<file path="src/rtl/axis_rr_arbiter.sv">
// ---------------------------------------------------------------------------
// axis_rr_arbiter
//   Packet-granular round-robin arbiter. It merges NUM_INPUTS AXI-Stream
//   requesters into one AXI-Stream sink. Once a grant is issued it is held
//   from the first beat through the tlast beat, so packets never interleave.
//   After each packet the grant rotates, and the input just served drops to
//   lowest priority.
//
// Ports
//   clk            rising-edge clock
//   aresetn        asynchronous active-low reset, released synchronously
//   axis_i_tready  per-input ready (bit i -> input i)
//   axis_i_tvalid  per-input valid
//   axis_i_tlast   per-input end of packet
//   axis_i_tdata   concatenated input data, input i at [i*DW +: DW]
//   axis_o_tready  sink ready
//   axis_o_tvalid  sink valid
//   axis_o_tlast   sink end of packet
//   axis_o_tdata   sink data
//   grant_idx      index of the granted input (meaningful while busy=1)
//   busy           high while a packet grant is held
// ---------------------------------------------------------------------------
module axis_rr_arbiter #(
  parameter int NUM_INPUTS = 4,
  parameter int AXIS_BYTES = 1,
  localparam int SEL_W     = (NUM_INPUTS > 1) ? $clog2(NUM_INPUTS) : 1,
  localparam int DW        = AXIS_BYTES * 8
) (
  input  logic                     clk,
  input  logic                     aresetn,
  output logic [NUM_INPUTS-1:0]    axis_i_tready,
  input  logic [NUM_INPUTS-1:0]    axis_i_tvalid,
  input  logic [NUM_INPUTS-1:0]    axis_i_tlast,
  input  logic [NUM_INPUTS*DW-1:0] axis_i_tdata,
  input  logic                     axis_o_tready,
  output logic                     axis_o_tvalid,
  output logic                     axis_o_tlast,
  output logic [DW-1:0]            axis_o_tdata,
  output logic [SEL_W-1:0]         grant_idx,
  output logic                     busy
);

  localparam logic [0:0] ST_IDLE   = 1'b0;
  localparam logic [0:0] ST_LOCKED = 1'b1;

  logic [0:0]       state;
  logic [SEL_W-1:0] last_grant;
  logic             sel_found;
  logic [SEL_W-1:0] sel_idx;
  logic [SEL_W-1:0] cand_sel;
  int               cand;
  logic             beat_acc;
  logic [DW-1:0]    in_data [NUM_INPUTS];

  // Unpack the data bus so the granted slice is a plain array lookup.
  for (genvar gi = 0; gi < NUM_INPUTS; gi++) begin : g_unpack
    assign in_data[gi] = axis_i_tdata[gi*DW +: DW];
  end

  // Round-robin search starting just after the last served input. The
  // search ends on last_grant itself, so a lone requester always wins.
  always_comb begin
    sel_found = 1'b0;
    sel_idx   = '0;
    cand      = 0;
    cand_sel  = '0;
    for (int k = 1; k <= NUM_INPUTS; k++) begin
      cand     = (int'(last_grant) + k) % NUM_INPUTS;
      cand_sel = SEL_W'(cand);
      if (!sel_found && axis_i_tvalid[cand_sel]) begin
        sel_found = 1'b1;
        sel_idx   = cand_sel;
      end
    end
  end

  // In LOCKED the granted input is passed straight through. The output
  // valid depends only on the registered grant and the input valid, never
  // on axis_o_tready.
  always_comb begin
    axis_i_tready = '0;
    axis_o_tvalid = 1'b0;
    axis_o_tlast  = 1'b0;
    axis_o_tdata  = '0;
    if (state == ST_LOCKED) begin
      axis_o_tvalid            = axis_i_tvalid[grant_idx];
      axis_o_tlast             = axis_i_tlast[grant_idx];
      axis_o_tdata             = in_data[grant_idx];
      axis_i_tready[grant_idx] = axis_o_tready;
    end
  end

  assign beat_acc = axis_o_tvalid && axis_o_tready;
  assign busy     = (state == ST_LOCKED);

  // Arbitration / grant hold register stage.
  always_ff @(posedge clk or negedge aresetn) begin
    if (!aresetn) begin
      state      <= ST_IDLE;
      grant_idx  <= '0;
      last_grant <= SEL_W'(NUM_INPUTS - 1);
    end else begin
      case (state)
        ST_IDLE: begin
          if (sel_found) begin
            grant_idx <= sel_idx;
            state     <= ST_LOCKED;
          end
        end
        default: begin
          // A dropped input valid mid-packet keeps the lock; only an
          // accepted tlast beat releases it.
          if (beat_acc && axis_o_tlast) begin
            last_grant <= grant_idx;
            state      <= ST_IDLE;
          end
        end
      endcase
    end
  end

endmodule
</file>
<file path="config.mk">
export PLATFORM = asap7
export DESIGN_NAME = axis_rr_arbiter
export DESIGN_NICKNAME = d
export VERILOG_FILES = /design/src/rtl/axis_rr_arbiter.sv
export SDC_FILE = /design/constraint.sdc
export NUM_CORES = 1
export LEC_CHECK = 0
export ABC_CLOCK_PERIOD_IN_PS = 220
export BUFFER_PORTS_ARGS = -buffer_cell BUFx2_ASAP7_75t_R
export CORE_MARGIN = 1.5
export CORE_UTILIZATION = 39
export CORNER = TC
export CTS_CLUSTER_SIZE = 12
export DETAILED_ROUTE_END_ITERATION = 10
export GPL_TIMING_DRIVEN = 0
export PLACE_DENSITY = 0.78
export REMOVE_ABC_BUFFERS = 1
export SLEW_MARGIN = 25
export SYNTH_ARGS = -nofsm -noshare
export SYNTH_HDL_FRONTEND = slang
export SYNTH_SLANG_ARGS = --single-unit
</file>
<file path="constraint.sdc">
# times in ps, capacitances in fF
create_clock -name clk -period 220 [get_ports clk]
set_clock_uncertainty 5 [all_clocks]
set_input_delay 44 -clock clk [delete_from_list [all_inputs] [get_ports clk]]
set_output_delay 44 -clock clk [all_outputs]
set_load 0.5 [all_outputs]
</file>
* After elaboration in Yosys (flattened, before gate mapping)
Cells that the tools add are included. Widths: inputs -> output; s select.
Word-level totals: register bits after elaboration 5, output and inout bits 17
Cells by class: add/subtract/negate cells 4, order comparisons 7, muxes and demuxes 32, bitwise operators 3, reductions and logical operators 11
Operators by type and width (count):
- $mux 8 | 3
- $bmux 8 s2 | 1
- $mux 1 | 16
- $lt 2x3->1 const B | 5
- $bmux 1 s2 | 6
- $mux 2 | 4
- $logic_and 1x1->1 | 6
- $add 2x1->2 const B | 2
- $add 2x2->2 const B | 2
- $and 4x4->4 | 1
- $mux 4 | 1
- $reduce_and 2->1 | 2
- $ge 3x3->1 const B | 1
- $logic_not 1->1 | 3
- $not 2->3 | 1
- $demux 1 s2 | 1
- $ge 2x1->1 const B | 1
- $not 1->1 | 1

* Longest topological paths before layout
Gate-level depths: netlist of run 1.
depth in word-level cells 15, mapped depth 6

* Worst setup path after synthesis of run 1
OpenSTA, ideal clock, no wires.
path kind reg-to-output, start point register grant_idx[0], end point output port axis_o_tdata[1], arrival 200.9 ps, required time 171.0 ps, setup slack -29.9 ps, cell stages (with the launch flop) 6, buffers on the path 2, cells stage by stage DFFASRHQNx1 -> BUFx2 -> BUFx2 -> AND2x2 -> AO21x1 -> OA211x2
On the way: word-level cells in the longest chain between the ends 5
Ends and longest elaborated chain:
- start: declaration | RTL line 39 | output logic [SEL_W-1:0] grant_idx,
- start signal: assignment | RTL line 106 | grant_idx <= sel_idx;
- $not 2->3 (implied by the code) | RTL line 88 | axis_o_tdata = in_data[grant_idx];
- $bmux 8 s2 | RTL line 88
- $mux 8 (implied by the code) (2 in series) | RTL line 88
- $mux 8 | RTL line 85 | if (state == ST_LOCKED) begin
- end: declaration | RTL line 38 | output logic [DW-1:0] axis_o_tdata,
No other way between the ends. The select of a mux whose other input is x is not followed.

* Final worst setup path of run 1
Same ends and word-level chain as after synthesis.

==> impl_metrics.py, run 1 <==
metrics = {
    "cts": {
        "cts_buffer_depth": 2,
        "cts_sinks": 5,
        "cts_root_buffer": "BUFx2",
        "cts_made_buffers": 3,
        "htreeDepth": 1,
        "clk_pin_slew_worst_paths_ps": 12,
        "cts_tree": "done",
        "insertion_delay_ps": 35,
    },
    "route": {
        "routedWlPerCell_um": 1.71,
        "viasPerCell": 5.76,
        "drt_iter0_markers": 19,
        "vias": 1307,
        "wl_m2_um": 148,
        "first_pass_iters": 4,
        "ant_nets": 0,
        "wirelength_um": 389,
        "route.m3.wl_um": 159,
        "route.detailed.drc": 0,
        "m4_length_um": 66,
    },
    "global_routing": {
        "grt_pass1_vias": 1252,
        "grt_pass1_wl_um": 573,
        "grt-ovfl-total": 0,
        "grt_max_degree": 20,
        "grt_use_total_pct": 6.40,
    },
    "pwr": {
        "p_comb_share_pct": 82.6,
        "power_w": 0.000515,
        "swShare_pct": 37.5,
        "power.leakage_nw": 16.5,
        "clock_power_share_pct": 5.6,
        "p_sw_w": 0.000193,
        "p_int_w": 0.000322,
        "p_per_area_mw_per_mm2": 27300,
        "ir_drop_mv": 12.4,
        "seq_power_share_pct": 11.9,
    },
    "critical_path": {
        "worst_setup_path_end_kind": "output port",
        "required_ps": 171,
        "crit_arrival_ps": 252,
        "worstPathMaxFanout": 11,
        "setup.worst_path.start_class": "register",
        "crit_type": "reg2out",
    },
    "sta": {
        "period_share_pct": 137,
        "worst_slew_pin_slew_ps": 49.6,
        "finalCriticalPeriod_ps": 301,
        "hold_violations": 0,
        "rsz0062_at_grt": "true",
        "setup_viol": 18,
        "timing.fmax_ghz": 3.32,
        "layout_setup_ws_ps": -81.4,
        "maxSlewViolCount": 0,
        "relSlewSlack_pct": 84.5,
    },
    "cells_and_area": {
        "fill_cells": 164,
        "area_delta_synth_final_pct": 68.4,
        "drive_above_1_share_pct": 65.1,
        "diodes": 0,
        "fin_nets": 233,
        "finalNonFillerCells": 227,
    },
    "yosys": {
        "syn_area_um2": 11.2,
        "synthCells": 111,
        "synth_top_area_share_pct": 16.9,
        "synth_area_leaders": "DFFASRHQNx1, AND2x2, AO21x1",
        "async_reset_ff_share_pct": 100,
        "yosysTopAreaCell": "DFFASRHQNx1",
        "synth_seq_area_share_pct": 16.9,
        "syn_avg_cell_area_um2": 0.101,
        "ys_warn_count": 1,
        "ys.flop_type": "DFFASRHQNx1",
        "synth_cell_types": 20,
        "synth-seq-cells": 5,
        "yosys-top-cells-count": "AND2x2, AO21x1, INVx1, OA211x2, OR2x2",
    },
    "placement": {
        "dpl.cell_count": 205,
        "gp_congestion": 0.534,
        "dp_hpwl_um": 284,
        "port_buffers": 59,
        "dpl_worst_slack_ps": -158,
    },
    "die": {
        "dieArea_um2": 69.9,
        "core-area_um2": 27.4,
        "fp.dieW_um": 8.36,
        "rows": 19,
        "num_io_pins": 60,
        "die_h_um": 8.36,
        "initial_core_util_pct": 40.9,
    },
    "min_path": {
        "min_path_type": "in2async",
    },
    "job": {
        "cap_violations": 0,
    },
    "outcome": {
        "status": "complete, but fails checks",
        "violations": "setup timing",
    },
}
power groups by stage:
stage	Sequential (W)	Clock, W	Combinational (W)
6_report	0.0000611	0.0000286	0.000425
5_1_grt	0.0000622	0.0000300	0.000446
4_1_cts	0.0000603	0.0000288	0.000370
3_5_place_dp	0.0000892	0	0.000293
3_3_place_gp	0.0000880	0	0.000290
2_1_floorplan	0.0000814	0	0.000206
critical path, cell delays in order (launching register included):
cell	delay, ps
DFFASRHQNx1	64
BUFx6f	29
AND2x2	23
AO21x1	22
OR2x2	22
OA211x2	34
BUFx2	21
sequential cells by signal, indices dropped and copies added (netlist names):
| name | cells |
|---|---|
| grant_idx | 2 |
| last_grant | 2 |
| busy | 1 |
final timing paths:
path,startpoint,end,slack [ps],cells after the start
max in group asynchronous,aresetn,last_grant[0]$_DFFE_PN1P_,171,2
worst max register to register,grant_idx[0]$_DFFE_PN0P_,last_grant[1]$_DFFE_PN1P_,-64,7
min in group clk,axis_i_tvalid[2],grant_idx[0]$_DFFE_PN0P_,40,4
worst min-delay path,aresetn,busy$_DFF_PN0_,12,2
worst min register to register,last_grant[0]$_DFFE_PN1P_,last_grant[0]$_DFFE_PN1P_,77,2
worst max-delay path,grant_idx[0]$_DFFE_PN0P_,axis_o_tdata[1],-81,6
routing by layer:
layer  vias up  track usage, %  part of all wire (%)
M7           -               0                     0
M3          97            11.7                    41
M5           0            1.57                   3.6
M4          12            4.95                    17
M6           0               0                     0
M2         666            13.4                    38
M1         532               -                     -
per-stage QoR:
step / instance area, um2 / hold WS (ps) / TNS, ps / utilization (%)
2_1_floorplan: 10.8 / 12.3 / -1248 / -
3_3_place_gp: 16.2 / 35.3 / -2105 / 59.1
3_5_place_dp: 16.2 / 35.6 / -2166 / 59.1
4_1_cts: 17.7 / 12.3 / -1042 / 64.5
5_1_grt: 18.9 / 11.0 / -1283 / 68.8
6_report: 18.9 / 12.2 / -1109 / 68.8
kinds of logic (layout without fill, tap and decap cells):
kind of cell / after synthesis / after routing / share of synthesized area [%]
buffers and inverters: 23 / 97 / 11.6
AOI/OAI and AO/OA: 37 / 37 / 35.4
other: 1 / 5 / 0.390
DFF: 5 / 5 / 16.9
and+or+nand+nor: 45 / 45 / 35.8
cell usage in the layout, fill, tap and decap left out, drive strengths merged:
cell       count
AND3           4
OR2            9
AND4           1
NAND2          8
DFFASRHQN      5
AO221          3
BUF           78
OA21           2
OA211         12
AOI221         1
OAI21          1
AO21          17
AOI21          1
AND2          17
OR5            2
INV           19
TIEHI          5
OR3            4
cell type report:
type	instances	area, um2	share of cell area (%)
Tie cell	5	0.219	1.16
Sequential cell	5	1.90	10.0
Timing Repair Buffer	74	6.27	33.2
Multi-Input combinational cell	82	8.03	42.5
Timing Repair inverter	3	0.248	1.31
Inverter	16	0.816	4.32
Tap cell	38	1.11	5.87
Clock buffer	4	0.292	1.54
timing repair:
| item | in CTS | in global routing |
|---|---|---|
| hold buffers | 1 | 0 |
| endpoints found under the hold margin | 3 | 0 |
| endpoints found under the setup margin | 20 | 19 |
| gates cloned | 1 | 2 |
| pin swaps | 1 | 0 |
| resized for setup | 10 | 14 |
| setup buffers | 8 | 6 |
(Power assumes the default switching activity.)
==> run 2, diff against run 1 <==
- ABC_AREA: not set -> 1
- CORE_UTILIZATION: 39 -> 40
- PLACE_DENSITY: 0.78 -> 0.75
==> impl_metrics.py, run 2 <==
metrics = {
    "global_routing": {
        "grt_max_degree": 17,
        "grt_pass1_vias": 1455,
        "grt_pass1_wl_um": 681,
        "grt-ovfl-total": 0,
        "grt_use_total_pct": 6.76,
    },
    "sta": {
        "finalCriticalPeriod_ps": 276,
        "fin_tns_setup_ps": -854,
        "timing.fmax_ghz": 3.62,
        "maxSlewViolCount": 0,
        "relSlewSlack_pct": 82.1,
        "hold_violations": 0,
        "rsz0062_at_grt": "true",
        "period_share_pct": 126,
        "setup_viol": 21,
        "hold_ws_ps": 11.6,
        "worst_slew_pin_slew_ps": 57.4,
        "layout_setup_ws_ps": -56.5,
    },
    "yosys": {
        "synth_seq_area_share_pct": 13.5,
        "synth_area_leaders": "AO22x1, DFFASRHQNx1, NAND2x1",
        "synth_cell_types": 27,
        "ys.flop_type": "DFFASRHQNx1",
        "synth-seq-cells": 5,
        "ys_warn_count": 1,
        "async_reset_ff_share_pct": 100,
        "syn_avg_cell_area_um2": 0.114,
        "syn_area_um2": 14.1,
        "yosys-top-cells-count": "NAND2x1, NOR2x1, AO22x1, AOI21x1",
        "synth_top_area_share_pct": 14.9,
        "yosysMostFrequentCell": "NAND2x1",
        "yosysTopAreaCell": "AO22x1",
        "synthCells": 123,
    },
    "placement": {
        "dp_hpwl_um": 332,
        "gp_congestion": 0.525,
        "placed_area_um2": 19.0,
        "dpl.cell_count": 222,
        "port_buffers": 59,
    },
    "critical_path": {
        "crit_chain": "BUFx6f, INVx6, NOR2x2, AO22x1, OA21x2, BUFx2",
        "cpMaxStageDelayCell": "DFFASRHQNx1",
        "setup.worst_path.start_class": "register",
        "ff2ff_setup_slack_ps": -45,
        "required_ps": 171,
        "crit_arrival_ps": 227,
        "worst_setup_path_end_kind": "output port",
        "slowest_delay_ps": 59,
        "crit_type": "reg2out",
        "path_delay_family": "flip-flops",
        "worst-path-buf-inv": 3,
        "worstPathMaxFanout": 7,
    },
    "pwr": {
        "clock_power_share_pct": 3.9,
        "p_per_area_mw_per_mm2": 32000,
        "swShare_pct": 47.0,
        "seq_power_share_pct": 7.9,
        "p_int_w": 0.000394,
        "ir_drop_mv": 15.9,
        "p_comb_share_pct": 88.2,
        "power.leakage_nw": 18.5,
        "p_sw_w": 0.000349,
    },
    "die": {
        "fp.dieW_um": 8.93,
        "core-area_um2": 33.4,
        "num_io_pins": 60,
        "dieArea_um2": 79.7,
        "die_h_um": 8.93,
        "initial_core_util_pct": 42.1,
        "rows": 21,
    },
    "cells_and_area": {
        "drive_above_1_share_pct": 56.6,
        "final_cell_mix": "BUFx2, BUFx3, AO22x1, NOR2x1, NAND2x1",
        "fin_nets": 256,
        "diodes": 0,
        "finalNonFillerCells": 254,
        "design_area_um2": 23.2,
        "layout_commonest_cell": "BUFx2",
        "fill_cells": 160,
        "area_delta_synth_final_pct": 65.0,
    },
    "cts": {
        "cts_tree": "done",
        "cts_root_buffer": "BUFx2",
        "clk_pin_slew_worst_paths_ps": 12,
        "htreeDepth": 1,
        "cts_sinks": 5,
        "cts_made_buffers": 3,
        "insertion_delay_ps": 36,
        "cts_buffer_depth": 2,
    },
    "route": {
        "routedWlPerCell_um": 1.76,
        "viasPerCell": 6.14,
        "vias": 1559,
        "route.detailed.drc": 0,
        "ant_nets": 0,
        "first_pass_iters": 3,
        "wirelength_um": 448,
        "drt_iter0_markers": 24,
    },
    "job": {
        "cap_violations": 0,
    },
    "min_path": {
        "min_path_type": "in2async",
    },
    "outcome": {
        "status": "complete, but fails checks",
        "violations": "setup timing",
    },
}
run 2: logic make-up after synthesis:
family / count (synthesis) / share of synthesized area, %
AND/OR/NAND/NOR: 52 / 34.6
AO/OA/AOI/OAI: 46 / 39.6
buffers and inverters: 17 / 9.65
flip-flops: 5 / 13.5
XOR/XNOR: 2 / 2.28
other: 1 / 0.311
run 2: what timing repair did:
action | 4_1_cts | 5_1_grt
hold endpoints to repair | 5 | 0
endpoints found under the setup margin | 21 | 21
cloned | 2 | 2
setup buffers | 20 | 3
resized for setup | 31 | 7
hold buffers | 1 | 0
pin swaps | 15 | 6
run 2: through the flow:
| step | power [W] | util (%) | setup slack [ps] |
|---|---|---|---|
| after global placement | 0.000514 | 57.0 | -101 |
| after floorplan | 0.000413 | - | -79.8 |
| after global routing | 0.000770 | 69.5 | -63.0 |
| after detailed placement | 0.000521 | 57.0 | -107 |
| after CTS | 0.000718 | 67.8 | -55.8 |
| final | 0.000742 | 69.5 | -56.5 |
run 2: path summary, 6_finish.rpt:
path	from	cells past startpoint	to
worst max-delay path	grant_idx[0]$_DFFE_PN0P_	6	axis_o_tdata[2]
worst min-delay path	aresetn	2	grant_idx[0]$_DFFE_PN0P_
worst max register to register	grant_idx[0]$_DFFE_PN0P_	9	busy$_DFF_PN0_
worst min register to register	busy$_DFF_PN0_	2	busy$_DFF_PN0_
max in group asynchronous	aresetn	2	last_grant[0]$_DFFE_PN1P_
min in group clk	axis_o_tready	5	busy$_DFF_PN0_
run 2: layout make-up:
type / count / area (um2) / area share (%)
Multi-Input combinational cell: 103 / 11.7 / 50.3
Timing Repair Buffer: 83 / 7.12 / 30.7
Sequential cell: 5 / 1.90 / 8.17
Tap cell: 42 / 1.22 / 5.28
Inverter: 11 / 0.729 / 3.14
Clock buffer: 4 / 0.292 / 1.26
Tie cell: 5 / 0.219 / 0.943
Timing Repair inverter: 1 / 0.0583 / 0.251
run 2: worst reg2reg max path, stage delays in order (launching register included):
cell	delay, ps
DFFASRHQNx1	59
BUFx6f	29
INVx6	12
NOR2x2	18
BUFx6f	22
AOI22x1	18
BUFx3	23
AOI21x1	18
AO21x1	29
NAND2x1	11
run 2: power by group through the flow:
stage               Sequential [W]  Clock [W]  Combinational [W]
CTS                      0.0000574  0.0000292           0.000631
global route             0.0000591  0.0000316           0.000679
global placement         0.0000897          0           0.000424
finish                   0.0000586  0.0000291           0.000655
detailed placement       0.0000906          0           0.000430
floorplan                0.0000861          0           0.000327
run 2: per-layer routing:
| layer | wire length (um) | global-route usage (%) |
|---|---|---|
| M2 | 162 | 14.4 |
| M7 | 0 | 0 |
| M3 | 205 | 13.8 |
| M6 | 0 | 0 |
| M5 | 18 | 2.41 |
| M4 | 63 | 2.13 |
==> run 3, diff against run 2 <==
- CTS_BUF_LIST: not set -> BUFx4_ASAP7_75t_R
==> impl_metrics.py, run 3 (synthesized netlist as in run 2, its figures left out) <==
metrics = {
    "min_path": {
        "min_path_type": "in2async",
    },
    "cells_and_area": {
        "drive_above_1_share_pct": 57.3,
        "layout_commonest_cell": "BUFx2",
        "area_delta_synth_final_pct": 67.8,
        "fill_cells": 162,
        "final_cell_mix": "BUFx2, BUFx3, NOR2x1",
        "fin_nets": 257,
        "ff_latch_area_um2": 1.90,
        "diodes": 0,
        "multi_input_area_um2": 11.7,
    },
    "sta": {
        "rsz0062_at_grt": "true",
        "finalCriticalPeriod_ps": 286,
        "layout_setup_ws_ps": -66.5,
        "setup_viol": 22,
        "worst_slew_pin_slew_ps": 56.2,
        "period_share_pct": 130,
        "hold_violations": 0,
        "timing.fmax_ghz": 3.49,
        "maxSlewViolCount": 0,
        "hold_ws_ps": 2.60,
        "fin_tns_setup_ps": -1021,
        "relSlewSlack_pct": 82.4,
    },
    "global_routing": {
        "grt_pass1_vias": 1468,
        "grt_pass1_wl_um": 694,
        "grt-ovfl-total": 0,
        "grt_max_degree": 12,
        "grt_use_total_pct": 6.87,
    },
    "critical_path": {
        "r2r-end": "busy$_DFF_PN0_",
        "worst_setup_path_end_kind": "output port",
        "crit_arrival_ps": 237,
        "endpoint": "axis_o_tdata[7]",
        "r2r_cells": 9,
        "ff2ff_setup_slack_ps": -44,
        "crit_start": "grant_idx[0]$_DFFE_PN0P_",
        "worstPathMaxFanout": 7,
        "setup.worst_path.start_class": "register",
        "required_ps": 171,
        "reg2reg_from": "grant_idx[0]$_DFFE_PN0P_",
        "crit_type": "reg2out",
    },
    "cts": {
        "cts_tree": "done",
        "cts_sinks": 5,
        "insertion_delay_ps": 45,
        "cts_buffer_depth": 2,
        "htreeDepth": 1,
        "cts_root_buffer": "BUFx4",
        "clk_pin_slew_worst_paths_ps": 11,
        "cts_made_buffers": 3,
    },
    "route": {
        "routedWlPerCell_um": 1.78,
        "ant_nets": 0,
        "viasPerCell": 6.03,
        "route.detailed.drc": 0,
        "vias": 1538,
        "first_pass_iters": 3,
        "wirelength_um": 455,
        "drt_iter0_markers": 23,
    },
    "pwr": {
        "p_int_w": 0.000419,
        "p_sw_w": 0.000352,
        "seq_power_share_pct": 7.6,
        "ir_drop_mv": 15.9,
        "swShare_pct": 45.7,
        "power.leakage_nw": 19.2,
        "clock_power_share_pct": 5.6,
        "p_comb_share_pct": 86.8,
        "p_per_area_mw_per_mm2": 32700,
    },
    "die": {
        "initial_core_util_pct": 42.1,
        "fp.dieW_um": 8.93,
        "rows": 21,
        "dieArea_um2": 79.7,
        "num_io_pins": 60,
        "die_h_um": 8.93,
        "core-area_um2": 33.4,
    },
    "placement": {
        "dp_hpwl_um": 332,
        "port_buffers": 59,
        "gp_congestion": 0.525,
    },
    "job": {
        "cap_violations": 0,
    },
    "outcome": {
        "status": "complete, but fails checks",
        "violations": "setup timing",
    },
}
run 3: how the worst min path moves through the flow:
stage,startpoint,end,slack [ps],cells past startpoint
6_report,aresetn,grant_idx[0]$_DFFE_PN0P_,3,2
5_1_grt,aresetn,grant_idx[0]$_DFFE_PN0P_,2,2
4_1_cts,aresetn,grant_idx[0]$_DFFE_PN0P_,3,2
3_5_place_dp,aresetn,grant_idx[0]$_DFFE_PN0P_,36,1
3_3_place_gp,aresetn,grant_idx[1]$_DFFE_PN0P_,35,1
2_1_floorplan,aresetn,last_grant[0]$_DFFE_PN1P_,12,0
run 3: timing repair:
| item | CTS | global route |
|---|---|---|
| setup endpoints to repair | 22 | 22 |
| gates resized for setup | 39 | 6 |
| hold endpoints to repair | 5 | 0 |
| cloned | 3 | 1 |
| hold buffers | 1 | 0 |
| pin swaps | 21 | 7 |
| setup buffers | 21 | 3 |
run 3: power by group through the flow:
stage,Clock (W),Sequential [W],Combinational (W)
after global placement,0,0.0000897,0.000424
after CTS,0.0000433,0.0000585,0.000646
final,0.0000433,0.0000585,0.000669
after global routing,0.0000458,0.0000592,0.000695
after detailed placement,0,0.0000906,0.000430
after floorplan,0,0.0000861,0.000327
run 3: per-stage QoR:
stage	util (%)	total power (W)	worst slack, ps	instance area (um2)	std cells
final	70.7	0.000771	-66.5	23.6	255
after global routing	70.7	0.000800	-71.5	23.6	255
after floorplan	-	0.000413	-79.8	13.5	121
after global placement	57.0	0.000514	-101	19.0	222
after CTS	69.1	0.000748	-64.0	23.1	251
after detailed placement	57.0	0.000521	-107	19.0	222
run 3: final cells by class:
type	count	share of cell area [%]
clock buffer	4	1.73
sequential	5	8.03
timing repair inverter	1	0.247
multi-input combinational	103	49.5
inverter	11	3.09
tap	42	5.19
timing repair buffer	84	31.3
tie	5	0.927
run 3: worst max-delay path, cell delays in order, from the launching register on:
cell and delay [ps]:
DFFASRHQNx1 58, BUFx6f 27, BUFx4f 22, NOR2x2 13
AO22x1 29, OA21x2 24, BUFx2 18
run 3: routing by layer:
metal	track usage, %	wire, um
M4	2.24	62
M2	14.5	163
M6	0	0
M5	2.41	19
M3	14.1	210
M7	0	0
